File: src/rtl/dac_mix_pkg.sv
// Shared definitions for the DAC mix scheduler: sequencer states, volume
// unity value, configuration word layout and output sample width.
package dac_mix_pkg;

  typedef enum logic [1:0] {
    IDLE  = 2'd0,
    LATCH = 2'd1,
    ACCUM = 2'd2,
    SAT   = 2'd3
  } state_e;

  // Volume code that corresponds to a gain of 1.0
  localparam int VOL_UNITY = 8;

  // Width of the mixed sample handed to the I2S transmitter
  localparam int OUT_W = 16;

  // Configuration word: volume in the low bits, mute flag just above them
  localparam int CFG_VOL_LSB = 0;

  function automatic int cfg_mute_pos(input int vol_w);
    return vol_w;
  endfunction

endpackage

File: src/rtl/dac_mix_sat.sv
// Combinational rescale of the accumulator into the 16-bit output range,
// followed by saturation. Reports when the clamp engages.
module dac_mix_sat
  import dac_mix_pkg::*;
#(
  parameter int SRC_W = 12,
  parameter int ACC_W = 19
) (
  input  logic signed [ACC_W-1:0] acc,
  output logic signed [OUT_W-1:0] sample,
  output logic                    clip
);

  localparam int SH_W = ACC_W + OUT_W;
  localparam logic signed [SH_W-1:0] MAX_V = SH_W'(32767);
  localparam logic signed [SH_W-1:0] MIN_V = SH_W'(-32768);

  logic signed [SH_W-1:0] scaled;

  // Returns {clip, sample}; clamps to the signed 16-bit range
  function automatic logic [OUT_W:0] sat16(input logic signed [SH_W-1:0] v);
    if (v > MAX_V) begin
      return {1'b1, 16'h7FFF};
    end else if (v < MIN_V) begin
      return {1'b1, 16'h8000};
    end else begin
      return {1'b0, v[OUT_W-1:0]};
    end
  endfunction

  // Align the source MSB to bit 15, divide by the unity gain (floor), then clamp
  always_comb begin
    scaled          = (SH_W'(acc) <<< (OUT_W - SRC_W)) >>> 3;
    {clip, sample}  = sat16(scaled);
  end

endmodule

File: src/rtl/dac_mix_scheduler.sv
// Mixes NUM_SRC signed sources into one 16-bit DAC sample per I2S frame
// request, sharing a single multiplier across sources over NUM_SRC cycles.
module dac_mix_scheduler
  import dac_mix_pkg::*;
#(
  parameter int NUM_SRC = 4,
  parameter int SRC_W   = 12,
  parameter int VOL_W   = 4
) (
  input  logic                     CLK_DAC,
  input  logic                     RESET,
  input  logic [NUM_SRC*SRC_W-1:0] SRC_SIGNAL,
  input  logic                     REQ,
  input  logic                     CFG_WE,
  input  logic [2:0]               CFG_ADDR,
  input  logic [VOL_W:0]           CFG_DATA,
  input  logic                     CLR_STATUS,
  output logic [15:0]              SAMPLE_OUT,
  output logic                     BUSY,
  output logic                     CLIP,
  output logic                     REQ_MISS
);

  localparam int IDX_W    = $clog2(NUM_SRC);
  localparam int PROD_W   = SRC_W + VOL_W + 1;
  localparam int ACC_W    = PROD_W + IDX_W;
  localparam int MUTE_POS = cfg_mute_pos(VOL_W);
  localparam logic [IDX_W-1:0] LAST_IDX = IDX_W'(NUM_SRC - 1);

  state_e                  state;
  logic [IDX_W-1:0]        idx;

  logic [VOL_W-1:0]        vol_r  [NUM_SRC];
  logic [NUM_SRC-1:0]      mute_r;

  logic signed [SRC_W-1:0] src_p0 [NUM_SRC];
  logic [VOL_W-1:0]        vol_p0 [NUM_SRC];
  logic [NUM_SRC-1:0]      mute_p0;

  logic signed [PROD_W-1:0] prod;
  logic signed [ACC_W-1:0]  acc_p1;

  logic signed [OUT_W-1:0] sat_sample;
  logic                    sat_clip;

  logic cfg_hit;
  logic req_miss_set;
  logic clip_set;

  assign BUSY         = (state != IDLE);
  assign cfg_hit      = CFG_WE && (32'(CFG_ADDR) < NUM_SRC);
  assign req_miss_set = REQ && BUSY;
  assign clip_set     = (state == SAT) && sat_clip;
  assign prod         = PROD_W'(src_p0[idx]) * PROD_W'($signed({1'b0, vol_p0[idx]}));

  // Frame sequencer: IDLE -> LATCH -> ACCUM x NUM_SRC -> SAT -> IDLE
  always_ff @(posedge CLK_DAC) begin
    if (RESET) begin
      state <= IDLE;
      idx   <= '0;
    end else begin
      case (state)
        IDLE:  if (REQ) state <= LATCH;
        LATCH: begin
          idx   <= '0;
          state <= ACCUM;
        end
        ACCUM: begin
          if (idx == LAST_IDX) state <= SAT;
          else                 idx   <= idx + IDX_W'(1);
        end
        SAT:     state <= IDLE;
        default: state <= IDLE;
      endcase
    end
  end

  // ---- stage p0: frame snapshot of sources and gains; stage p1: accumulate ----
  always_ff @(posedge CLK_DAC) begin
    if (state == LATCH) begin
      for (int i = 0; i < NUM_SRC; i++) begin
        src_p0[i] <= $signed(SRC_SIGNAL[i*SRC_W +: SRC_W]);
      end
      vol_p0  <= vol_r;
      mute_p0 <= mute_r;
      acc_p1  <= '0;
    end else if (state == ACCUM) begin
      acc_p1 <= acc_p1 + (mute_p0[idx] ? ACC_W'(0) : ACC_W'(prod));
    end
  end

  // Per-source volume/mute registers; out-of-range addresses are dropped
  always_ff @(posedge CLK_DAC) begin
    if (RESET) begin
      for (int i = 0; i < NUM_SRC; i++) begin
        vol_r[i] <= VOL_W'(VOL_UNITY);
      end
      mute_r <= '0;
    end else if (cfg_hit) begin
      vol_r[CFG_ADDR[IDX_W-1:0]]  <= CFG_DATA[CFG_VOL_LSB +: VOL_W];
      mute_r[CFG_ADDR[IDX_W-1:0]] <= CFG_DATA[MUTE_POS];
    end
  end

  // ---- stage p2: saturated result held until the next frame completes ----
  always_ff @(posedge CLK_DAC) begin
    if (RESET) begin
      SAMPLE_OUT <= '0;
    end else if (state == SAT) begin
      SAMPLE_OUT <= sat_sample;
    end
  end

  // Sticky status flags; a set event beats a simultaneous clear
  always_ff @(posedge CLK_DAC) begin
    if (RESET) begin
      CLIP     <= 1'b0;
      REQ_MISS <= 1'b0;
    end else begin
      if (clip_set)        CLIP <= 1'b1;
      else if (CLR_STATUS) CLIP <= 1'b0;
      if (req_miss_set)    REQ_MISS <= 1'b1;
      else if (CLR_STATUS) REQ_MISS <= 1'b0;
    end
  end

  dac_mix_sat #(
    .SRC_W (SRC_W),
    .ACC_W (ACC_W)
  ) u_sat (
    .acc    (acc_p1),
    .sample (sat_sample),
    .clip   (sat_clip)
  );

endmodule

File: config.mk
export PLATFORM = asap7
export DESIGN_NAME = dac_mix_scheduler
export DESIGN_NICKNAME = d
export VERILOG_FILES = /design/src/rtl/dac_mix_pkg.sv /design/src/rtl/dac_mix_sat.sv /design/src/rtl/dac_mix_scheduler.sv
export SDC_FILE = /design/constraint.sdc
export NUM_CORES = 1
export LEC_CHECK = 0
export ABC_AREA = 1
export BUFFER_PORTS_ARGS = -buffer_cell BUFx2_ASAP7_75t_R
export CAP_MARGIN = 20
export CORE_MARGIN = 1.5
export CORE_UTILIZATION = 50
export CORNER = TC
export DETAILED_ROUTE_END_ITERATION = 12
export PLACE_DENSITY = 0.71
export REMOVE_ABC_BUFFERS = 1
export SYNTH_ARGS = -nofsm -noshare
export SYNTH_HDL_FRONTEND = slang
export SYNTH_SLANG_ARGS = --single-unit
File: constraint.sdc
# times in ps, capacitances in fF
create_clock -name CLK_DAC -period 1510 [get_ports CLK_DAC]
set_input_delay 0 -clock CLK_DAC [delete_from_list [all_inputs] [get_ports CLK_DAC]]
set_output_delay 0 -clock CLK_DAC [all_outputs]
set_load 1 [all_outputs]
# ---- Word level (Yosys, flattened, before mapping)
# Memory sizes are Yosys's and may differ from the RTL's. A register that Yosys moved wholly into a read port is not among the register bits.
# Index checks and enable logic that the tools add are counted.
dict set report totals {
  mem_bits_rw 48
  register_bits 81
  elab_cells 76
  inputBits 61
  n_memories 1
  out_inout_bits 19
}
# memory depth width read_ports rd_clocked_by_memory_dff write_ports line
set mem_list {}
lappend mem_list {src_p0 4 12 1 1 4 dac_mix_scheduler.sv:36} ;# logic signed [SRC_W-1:0] src_p0 [NUM_SRC];
dict set report classes {
  add_sub_neg 2
  reduce_logical 12
  mul 1
  eq_ne 7
  n_bitwise 2
  magnitude_cmp 9
  n_mux 26
}
# cell count
set op_table {}
lappend op_table {{$mux W17} 2}
lappend op_table {{$gt A20 B16 Y1 const B} 1}
lappend op_table {{$lt A20 B16 Y1 const B} 1}
lappend op_table {{$add A19 B19 Y19} 1}
lappend op_table {{$mux W19} 1}
lappend op_table {{$mul A12 B5 Y17} 1}
lappend op_table {{$bwmux W16} 1}
lappend op_table {{$mux W4} 3}
lappend op_table {{$mux W2} 5}
lappend op_table {{$bmux W4 S2} 1}
lappend op_table {{$demux W4 S2} 1}
lappend op_table {{$pmux W2 S4} 1}
lappend op_table {{$reduce_bool A2 Y1} 4}
lappend op_table {{$mux W1} 7}
lappend op_table {{$eq A2 B2 Y1 const B} 3}
lappend op_table {{$ge A3 B3 Y1 const B} 2}
lappend op_table {{$lt A2 B3 Y1 const B} 2}
lappend op_table {{$ne A2 B2 Y1 const B} 3}
lappend op_table {{$not A2 Y3} 2}
lappend op_table {{$logic_and A1 B1 Y1} 5}
lappend op_table {{$bwmux W4} 1}
lappend op_table {{$pmux W2 S2} 1}
lappend op_table {{$reduce_and A2 Y1} 2}
lappend op_table {{$lt A3 B1 Y1 const B} 1}
lappend op_table {{other kinds (7)} 7}

# ---- Logic depth before layout (Yosys ltp)
# Gate-level depths: netlist of run 1.
dict set report depth {
  word_depth 7
  ltp_mapped 31
  depth_no_buf 29
}

# ---- By module
# Synthesis of run 1 repeated with hierarchy kept, for this count alone.
dict set report unflattened {
  cells_unflattened 1009
  area_unflattened_um2 121.204
}
# mod cells_per_inst seq_area_each_um2 n_inst area_per_inst_um2
set by_module_without_submodules {}
lappend by_module_without_submodules {dac_mix_scheduler 966 38.200 1 117.646}
lappend by_module_without_submodules {dac_mix_sat 43 0.000 1 3.558}

# ---- Worst setup path before layout of run 1
# Ideal clock, no wire load.
dict set report synth_timing {
  kind {reg2reg}
  start {register with a tool-made name}
  end {register acc_p1[15]}
  path_stages_with_launch 24
  setup_ps 20.7
  period_less_slack_ps 760.9
  n_path_buf 1
  setup_slack_ps 749.1
  required_ps 1489.3
  arrival_time_ps 740.1
  cell_sequence {DFFHQNx1 INVx2 BUFx3 AO21x1 AO21x1 NAND2x1 NAND2x1 XOR2x2 XOR2x2 FAx1 FAx1 FAx1 INVx1 FAx1 OR2x2 FAx1 FAx1 OR3x1 AOI22x1 NAND3x1 AO21x1 AO21x1 AND2x2 OAI21x1}
}
# element line
set synth_lines {}
lappend synth_lines {{end signal, assigned} dac_mix_scheduler.sv:88} ;# acc_p1 <= acc_p1 + (mute_p0[idx] ? ACC_W'(0) : ACC_W'(prod));
lappend synth_lines {{end, declared} dac_mix_scheduler.sv:41} ;# logic signed [ACC_W-1:0] acc_p1;

==> impl_metrics.tcl, run 1 <==
set metrics [dict create \
    status "finished, final reports clean" \
    cts_made_buffers 17 \
    crit_fanout 25 \
    drtIter0Drc 221 \
    path_class "register to register" \
    grt_max_degree 110 \
    grt_use_total_pct 9.18 \
    avgRoutedWirePerCell_um 1.84 \
    antenna_left 0 \
    multi_input_area_um2 72.1 \
    clock_latency_ps 85 \
    maxSlewHeadroom_pct 2.65 \
    cts_root_buf "BUFx4" \
    p_leak_nw 133 \
    yosys_warnings 1 \
    m4WireLength_um 167 \
    synth_cell_type_count 40 \
    powerDensity_nw_per_um2 4030 \
    fin_nets 1368 \
    synthAdderAreaFrac_pct 5.06 \
    drc 0 \
    cts_setup_buffers 0 \
    grt_pass1_vias 8934 \
    grt_pass1_wl_mm 4.16 \
    initial_core_util_pct 51.2 \
    syn_to_final_growth_pct 25.0 \
    cp_common_cell "FAx1" \
    clk_pin_slew_worst_paths_ps 17 \
    ff2ff_path_depth 26 \
    end_kind "register" \
    finalCritPeriodShare_pct 60.3 \
    min_period_ps 910 \
    first_pass_iters 4 \
    tightest_slew_ps 312 \
    synth_compound_gate_area_share_pct 26.8 \
    io_buffers 79 \
    finalSetupViolations 0 \
    worstHoldPathCells 6 \
    routed_via_density 6.57 \
    fillers 1092 \
    drive_gt1_share_pct 37.6 \
    core-area_um2 234 \
    critical-path-slowest-cell "DFFHQNx1" \
    rsz0062_at_grt "false" \
    crit_required_ps 1584 \
    routed_wl_mm 2.59 \
    syn_area_um2 120 \
    slowest_delay_ps 147 \
    critPathTopFamily "adder cells" \
    hold_viol_final 0 \
    die_h_um 18.5 \
    hp-start "RESET" \
    pwr-share-comb_pct 49.7 \
    p_int_w 0.000362 \
    dp.cells 1129 \
    finalClockSkew_ps 6.51 \
    dp_hpwl_mm 1.63 \
    hp-class "primary input to register" \
    cp.depth 26 \
    overflow 0 \
    power_switching_w 0.000240 \
    tns_ps 0 \
    vias 9211 \
    cts_max_path_buffers 2 \
    die_w_um 18.5 \
    async_reset_ff_share_pct 0 \
    pin_count 80 \
    place_congestion 0.565 \
    wl_m3_mm 1.40 \
    postSynthCellCount 979 \
    maxSlewViolCount 0 \
    regArea_um2 38.2 \
    wl_m2_um 945 \
    cap_violations 0 \
    n_antenna_cell 0 \
    p_clk_share_pct 20.5 \
    cts_tree "done" \
    fin_cells 1403 \
    synth-seq-cells 131 \
    die_area_um2 341 \
    worstPathArrival_ps 984 \
    ys.flop_type "DFFHQNx1" \
    num_rows 56 \
    critPathBufInv 3 \
    synth.avg_cell_area_um2 0.122 \
    fmax_mhz 1100 \
    peakVddDrop_v 0.00138 \
    startpoint_type "register" \
    synth_xor_area_share_pct 4.76 \
    yosysSeqAreaShare_pct 31.9 \
    swShare_pct 39.9 \
    p_seq_share_pct 29.9 \
    synthSimpleGateAreaFrac_pct 23.7 \
    cts.sinks 131 \
    htree_levels 4 \
    synth_comb_area_leader "compound AO/OA/AOI/OAI gates" \
]
## per-stage QoR
stage / total power [W] / cell area (µm²) / worst slack (ps) / util [%] / hold slack, ps
finish: 0.000602 / 150 / 600 / 64.0 / 2.45
global route: 0.000622 / 150 / 557 / 64.0 / 0.233
CTS: 0.000599 / 149 / 606 / 63.8 / -14.2
detailed placement: 0.000454 / 125 / 612 / 53.6 / 25.0
global placement: 0.000451 / 125 / 631 / 53.6 / 24.8
floorplan: 0.000425 / 116 / 575 / - / -5.29
## path summary, 6_finish.rpt
check        slack, ps                    endpoint
min                  2  SAMPLE_OUT[0]$_SDFFE_PP0P_
min reg2reg         50        vol_p0[14]$_DFFE_PP_
max                600     acc_p1[18]$_SDFFE_PP0P_
max reg2reg        600     acc_p1[18]$_SDFFE_PP0P_
## synth_stat cells, types with 3 or more instances
| library cell | number | share of area (%) |
|---|---|---|
| NAND2x1 | 78 | 5.7 |
| XOR2x2 | 27 | 3.6 |
| OR2x2 | 4 | 0.29 |
| INVx1 | 117 | 4.3 |
| OA211x2 | 17 | 1.7 |
| AND2x2 | 49 | 3.6 |
| NAND3x1 | 14 | 1.9 |
| BUFx6f | 5 | 0.61 |
| OR3x1 | 5 | 0.37 |
| DFFHQNx1 | 131 | 32 |
| NOR2x1 | 131 | 9.6 |
| OA21x2 | 16 | 1.4 |
| AO22x1 | 3 | 0.33 |
| XNOR2x1 | 4 | 0.58 |
| AO21x1 | 160 | 12 |
| OAI22x1 | 12 | 1.5 |
| AND3x1 | 7 | 0.51 |
| FAx1 | 29 | 4.9 |
| NOR2x2 | 4 | 0.49 |
| OR4x1 | 3 | 0.26 |
| AO32x1 | 5 | 0.49 |
| BUFx2 | 33 | 2.0 |
| NOR3x1 | 6 | 0.80 |
| OAI21x1 | 51 | 5.0 |
| AOI21x1 | 44 | 4.3 |
| INVx2 | 4 | 0.19 |
## logic make-up after synthesis
logic type,after synthesis
xor gates and xnor gates,35
adders and majority gates,30
and+or+nand+nor,303
DFF,131
buffers and inverters,168
AOI/OAI and AO/OA,312
## repair_timing
| action | CTS | global route |
|---|---|---|
| endpoints found under the hold margin | 87 | 11 |
| hold buffers | 233 | 9 |
| resized for setup | 0 | 0 |
## cells in the final DEF, fill, tap and decap left out, types with 2 or more instances in the layout
master,count
DFFHQNx1,131
AO21x1,160
AO32x1,5
AO22x1,3
NOR3x1,6
INVx3,3
OA21x2,16
BUFx10,17
OR2x2,4
INVx1,117
INVx5,3
XOR2x2,27
BUFx2,323
AND2x2,49
XOR2x1,2
CKINVDCx5p33,2
NOR2x2,4
BUFx24,3
NAND3x1,14
OR4x1,3
FAx1,29
OAI21x1,51
OR3x1,5
AOI21x1,44
XNOR2x1,4
INVx2,4
INVx4,2
INVx6,2
NOR2x1,131
NAND2x1,78
XNOR2x2,2
AND3x1,7
OA211x2,17
OAI22x1,12
## sequential cells by signal, summed over array words and instances, names as in the netlist, named ones only
signal      flops
src_p0         48
acc_p1         19
SAMPLE_OUT     16
vol_p0         16
vol_r          16
mute_p0         4
mute_r          4
idx             2
state           2
CLIP            1
REQ_MISS        1
## power by group through the flow
stage               clock [W]  combinational [W]  sequential [W]
floorplan                   0           0.000247        0.000178
global placement            0           0.000268        0.000183
detailed placement          0           0.000271        0.000183
CTS                  0.000124           0.000295        0.000180
global route         0.000127           0.000314        0.000182
finish               0.000123           0.000299        0.000180
## worst register-to-register path: stages (launching register included)
cell and delay, ps:
DFFHQNx1 147, INVx5 63, AO21x1 40, AO21x1 24
NAND2x1 28, NAND2x1 21, XOR2x2 33, XOR2x2 36
FAx1 61, FAx1 40, FAx1 30, INVx1 22
FAx1 61, OR2x2 31, FAx1 38, INVx1 18
MAJx2 31, OAI21x1 16, NAND2x1 15, AOI21x1 22
AOI21x1 21, OAI21x1 31, NAND3x1 17, OAI21x1 15
NOR2x1 12, OAI21x1 14, AOI21x1 13
## final cells by class
type / instances / share of cell area, %
Clock buffer: 24 / 3.44
Clock inverter: 8 / 1.00
Inverter: 126 / 3.86
Timing Repair Buffer: 322 / 15.7
Multi-Input combinational cell: 680 / 48.2
Tap cell: 112 / 2.18
Sequential cell: 131 / 25.5
## metal layers
metal	share of wire, %	global-route usage, %
M7	0	0
M6	0	0
M5	2.9	2.59
M4	6.5	2.19
M3	54	20.3
M2	37	19.2
No activity file was read; power rests on OpenSTA's default activity.
==> inputs of run 2 (changes only) <==
- ABC_AREA: 1 -> 0
- PLACE_DENSITY: 0.71 -> 0.7
- clock period: 1510 -> 845 ps (I/O delays scaled with it)
==> run 2 against run 1 <==
The flow now finishes with violations (setup timing). Die area increased by 5.0%. Clock skew increased by 1.6 ps. Routed wire length increased by 7.1%. Count of clock-buffer cells in the layout decreased by 4. Clock power increased by 63%. Critical endpoint is now acc_p1[17]$_SDFFE_PP0P_. Largest power group unchanged. Highest routed layer unchanged.
==> impl_metrics.tcl, run 2 <==
set metrics [dict create \
    core-area_um2 249 \
    synth.avg_cell_area_um2 0.124 \
    synthAdderAreaFrac_pct 5.60 \
    overflow 0 \
    grt_max_degree 57 \
    synth_compound_gate_area_share_pct 25.8 \
    yosysSeqAreaShare_pct 30.1 \
    cts.sinks 131 \
    critPathTopFamily "compound AO/OA/AOI/OAI gates" \
    critical-path-slowest-cell "DFFHQNx2" \
    clock_latency_ps 87 \
    synth-seq-cells 131 \
    routed_via_density 6.73 \
    finalCritPeriodShare_pct 101 \
    end_kind "register" \
    largest_register_ffs 48 \
    dp_hpwl_mm 1.74 \
    power_w 0.00119 \
    final_common_cell "BUFx2" \
    yosys.area.top_type "DFFHQNx1" \
    cts_root_buf "BUFx4" \
    largest-register "src_p0" \
    num_rows 58 \
    grt_pass1_wl_mm 4.48 \
    ys_top_cells_by_area "DFFHQNx1 (30%), AO21x1 (7.6%), NAND2x1 (7.1%), AND3x1 (5.0%), FAx1 (4.7%)" \
    fmax_mhz 1180 \
    min_period_ps 850 \
    fillers 1121 \
    layout_setup_ws_ps -4.77 \
    crit_required_ps 923 \
    cts_made_buffers 17 \
    cap_violations 0 \
    yosys_warnings 1 \
    cp_common_cell "FAx1" \
    yosys-top-cells-count "DFFHQNx1 (131), AO21x1 (110), INVx1 (110)" \
    drtIter0Drc 278 \
    finalSetupViolations 2 \
    postSynthCellCount 1024 \
    synth_cell_type_count 45 \
    htree_levels 4 \
    initial_core_util_pct 51.0 \
    die_h_um 18.9 \
    rsz0062_at_grt "true" \
    vias 10200 \
    n_antenna_cell 0 \
    cts_tree "done" \
    routed_wl_mm 2.77 \
    drc 0 \
    placed_cell_area_um2 136 \
    syn_to_final_growth_pct 28.7 \
    failed_checks "setup timing" \
    synth_comb_area_leader "compound AO/OA/AOI/OAI gates" \
    place_congestion 0.558 \
    first_pass_iters 4 \
    drive_gt1_share_pct 48.8 \
    synth_xor_area_share_pct 4.84 \
    synth_top_area_share_pct 30.1 \
    powerDensity_nw_per_um2 7270 \
    hp-class "primary input to register" \
    ys.flop_type "DFFHQNx1" \
    antenna_left 0 \
    io_buffers 79 \
    path_class "register to register" \
    clk_pin_slew_worst_paths_ps 18 \
    die_area_um2 358 \
    peakVddDrop_v 0.00366 \
    hold_viol_final 0 \
    syn_area_um2 127 \
    avgRoutedWirePerCell_um 1.82 \
    die_w_um 18.9 \
    crit_fanout 5 \
    finalClockSkew_ps 8.07 \
    slowest_delay_ps 66 \
    tightest_slew_ps 230 \
    grt_pass1_vias 9640 \
    cts_max_path_buffers 2 \
    worstPathArrival_ps 928 \
    yosysMostFrequentCell "DFFHQNx1" \
    top_regs "src_p0 x48, acc_p1 x19" \
    status "finished, violations left" \
    startpoint_type "register" \
    maxSlewViolCount 0 \
    maxSlewHeadroom_pct 28.0 \
    final_cell_area_um2 163 \
    async_reset_ff_share_pct 0 \
    critPathBufInv 5 \
    grt_use_total_pct 9.20 \
    layout_common_cells "BUFx2 (336), DFFHQNx1 (129), AO21x1 (110), INVx1 (109), NAND2x1 (100)" \
    fin_nets 1484 \
    p_leak_nw 149 \
    pin_count 80 \
    synthSimpleGateAreaFrac_pct 25.3 \
]
run 2: final cells by class:
type / instances / area [µm²] / share of cell area [%]
multi-input combinational: 710 / 78.3 / 47.9
sequential: 131 / 38.2 / 23.4
timing repair buffer: 421 / 32.2 / 19.7
inverter: 113 / 5.00 / 3.06
clock buffer: 20 / 4.04 / 2.47
tap: 116 / 3.38 / 2.07
clock inverter: 12 / 2.14 / 1.31
run 2: worst paths after layout:
kind / slack, ps / cells after the start / to / startpoint
max reg2reg: -5 / 28 / acc_p1[17]$_SDFFE_PP0P_ / register
max: -5 / 28 / acc_p1[17]$_SDFFE_PP0P_ / register
min reg2reg: 55 / 1 / vol_p0[11]$_DFFE_PP_ / vol_p0[11]$_DFFE_PP_
min: 4 / 6 / src_p0[2][6]$_DFFE_PP_ / SRC_SIGNAL[30]
run 2: report_power, final:
group,switching (W),leakage [nW],internal [W]
logic,0.000345,112,0.000369
registers,0.0000309,29.6,0.000240
clock network,0.0000930,7.69,0.000108
total,0.000469,149,0.000717
run 2: per-layer routing:
| metal | global-route usage, % | part of all wire [%] | vias to the layer above | wire length (µm) |
|---|---|---|---|---|
| M1 | - | - | 4132 | - |
| M3 | 20.0 | 52 | 480 | 1440 |
| M6 | 0 | 0 | 0 | 0 |
| M4 | 2.48 | 6.7 | 66 | 187 |
| M2 | 19.7 | 38 | 5566 | 1060 |
| M7 | 0 | 0 | - | 0 |
| M5 | 2.25 | 2.8 | 0 | 78 |
run 2: through the flow:
step	TNS (ps)	hold slack, ps	utilization [%]	setup slack, ps	cells
floorplan	-1530	-2.84	-	-195	954
global placement	-0.990	24.8	54.8	-0.990	1214
detailed placement	-21.2	25.1	54.8	-14.7	1214
CTS	-2.91	0.0769	64.9	-2.91	1503
global route	-99.7	0.281	65.6	-31.6	1523
finish	-5.01	3.96	65.6	-4.77	1523
run 2: worst reg2reg max path, delay by kind of cell (launching register included):
kind	cells	stage delay, ps
AO/OA/AOI/OAI	8	227
XOR/XNOR	1	37
adder cells (fa/ha/maj)	6	225
buffers and inverters	5	98
flip-flops	1	66
AND/OR/NAND/NOR	8	191
run 2: logic make-up after synthesis:
family,Yosys count
buffers and inverters,183
and+or+nand+nor,354
xor gates and xnor gates,38
AOI/OAI and AO/OA,280
DFF,131
adders and majority gates,38
run 2: what timing repair did:
| action | 4_1_cts | 5_1_grt |
|---|---|---|
| pin swaps | 17 | 25 |
| endpoints found under the hold margin | 73 | 12 |
| setup buffers | 8 | 11 |
| gates cloned | 2 | 0 |
| hold buffers | 247 | 10 |
| setup endpoints to repair | 2 | 7 |
| resized for setup | 3 | 7 |
==> inputs of run 3 (changes only) <==
- ABC_AREA: 0 -> 1
- PLACE_DENSITY: 0.7 -> 0.71
- RECOVER_POWER: not set -> 25
==> run 3 against run 2 <==
The flow finishes with violations (slew limit). Non-clock buffer count shrank 91. Cell area shrank 8.0%. Routed wire length shrank 6.8%. Critical path depth shrank 2. Global-route usage shrank 0.073 points.
==> impl_metrics.tcl, run 3 (synthesis gave the netlist of run 1 again) <==
set metrics [dict create \
    status "finished, violations left" \
    failed_checks "slew limit" \
    drc 0 \
    vias 9261 \
    min_period_ps 801 \
    grt_use_total_pct 9.13 \
    first_pass_iters 4 \
    routed_via_density 6.56 \
    cap_violations 0 \
    die_w_um 18.5 \
    crit_required_ps 919 \
    grt_max_degree 110 \
    cts_tree "done" \
    hp-class "primary input to register" \
    p_clk_share_pct 18.3 \
    fin_nets 1376 \
    holdWs_ps 3.92 \
    cts_made_buffers 17 \
    swShare_pct 41.3 \
    initial_core_util_pct 51.2 \
    die_h_um 18.5 \
    startpoint_type "register" \
    p_seq_share_pct 30.5 \
    pwr-share-comb_pct 51.2 \
    powerDensity_nw_per_um2 6970 \
    die_area_um2 341 \
    place_congestion 0.561 \
    rsz0062_at_grt "false" \
    maxSlewHeadroom_pct -5.35 \
    io_buffers 79 \
    grt_pass1_vias 9040 \
    regArea_um2 38.2 \
    power_w 0.00105 \
    htree_levels 4 \
    cts_root_buf "BUFx4" \
    top_regs "src_p0 x48, acc_p1 x19" \
    place_ws_ps 37.1 \
    cts.sinks 131 \
    final_common_cell "BUFx2" \
    drtIter0Drc 193 \
    grt_pass1_wl_mm 4.17 \
    tns_ps 0 \
    layout_setup_ws_ps 43.9 \
    dp_hpwl_mm 1.60 \
    tightest_slew_ps 337 \
    n_antenna_cell 0 \
    finalCritPeriodShare_pct 94.8 \
    overflow 0 \
    worstPathArrival_ps 875 \
    fillers 1116 \
    power_switching_w 0.000433 \
    drive_gt1_share_pct 38.0 \
    core-area_um2 234 \
    multi_input_area_um2 72.1 \
    hold_viol_final 0 \
    clk_pin_slew_worst_paths_ps 17 \
    num_rows 56 \
    antenna_left 0 \
    maxSlewViolCount 64 \
    clock_latency_ps 87 \
    layout_common_cells "BUFx2 (323), AO21x1 (160), NOR2x1 (131), DFFHQNx1 (130), INVx1 (117)" \
    routed_wl_mm 2.58 \
    peakVddDrop_v 0.00220 \
    avgRoutedWirePerCell_um 1.83 \
    largest-register "src_p0" \
    cts_max_path_buffers 2 \
    finalClockSkew_ps 7.75 \
    largest_register_ffs 48 \
    p_int_w 0.000614 \
    syn_to_final_growth_pct 25.4 \
    pin_count 80 \
    path_class "register to register" \
    crit_fanout 24 \
    end_kind "register" \
    finalSetupViolations 0 \
    fmax_mhz 1250 \
    p_leak_nw 133 \
]
[run 3: changes by cell type in the layout (fill, tap and decap cells not counted), moves of 22 or more]
cell	previous run	this run
AND3x1	72	7
NOR2x1	54	131
OA211x2	50	17
BUFx3	81	3
AO21x1	110	160
NAND2x1	100	78
XNOR2x2	26	2
OAI21x1	7	51
[run 3: layout make-up]
cell class                      count  area share [%]
Tap cell                          112            2.18
Sequential cell                   131            25.5
Clock inverter                     13            1.77
Inverter                          126            3.85
Multi-Input combinational cell    680            48.1
Timing Repair Buffer              330            16.2
Clock buffer                       19            2.46
[run 3: power by group through the flow]
stage / registers, W / logic, W / clock network [W]
5_1_grt: 0.000322 / 0.000563 / 0.000198
2_1_floorplan: 0.000318 / 0.000442 / 0
3_3_place_gp: 0.000324 / 0.000482 / 0
4_1_cts: 0.000318 / 0.000529 / 0.000191
3_5_place_dp: 0.000324 / 0.000485 / 0
6_report: 0.000320 / 0.000536 / 0.000191
[run 3: final timing paths]
check	endpoint	cells past startpoint	slack, ps	startpoint
worst max-delay path	acc_p1[18]$_SDFFE_PP0P_	26	44	register
worst min-delay path	src_p0[1][5]$_DFFE_PP_	6	4	SRC_SIGNAL[17]
worst max register to register	acc_p1[18]$_SDFFE_PP0P_	26	44	register
worst min register to register	vol_p0[6]$_DFFE_PP_	1	50	vol_r[6]$_SDFFE_PP0P_
[run 3: worst max-delay path: stages (launching register included)]
cell,delay (ps)
DFFHQNx1,68
BUFx4f,44
AO21x1,29
AO21x1,23
NAND2x1,29
NAND2x1,21
XOR2x2,33
XOR2x2,36
FAx1,62
FAx1,39
FAx1,30
INVx1,21
FAx1,60
OR2x2,30
FAx1,36
INVx1,18
MAJx2,30
OAI21x1,16
NAND2x1,15
AOI21x1,22
AOI21x1,21
OAI21x1,30
NAND3x1,16
OAI21x1,16
NOR2x1,13
OAI21x1,14
AOI21x1,13
[run 3: per-stage QoR]
| step | util (%) | cells | cell area [µm²] |
|---|---|---|---|
| after global placement | 53.8 | 1133 | 126 |
| after global routing | 64.3 | 1411 | 150 |
| final | 64.3 | 1411 | 150 |
| after CTS | 63.8 | 1399 | 149 |
| after floorplan | - | 937 | 116 |
| after detailed placement | 53.8 | 1133 | 126 |
[run 3: metal layers]
layer / routed length, µm / global-route usage [%] / up-vias
M1: - / - / 3726
M3: 1360 / 19.9 / 442
M2: 949 / 19.5 / 5006
M7: 0 / 0 / -
M4: 184 / 2.27 / 87
M6: 0 / 0 / 0
M5: 83 / 2.47 / 0
[run 3: timing repair]
| action | 4_1_cts | 5_1_grt |
|---|---|---|
| hold buffers | 234 | 10 |
| gates resized for setup | 0 | 2 |
| endpoints found under the setup margin | 0 | 3 |
| hold endpoints to repair | 87 | 10 |
| setup buffers | 0 | 2 |
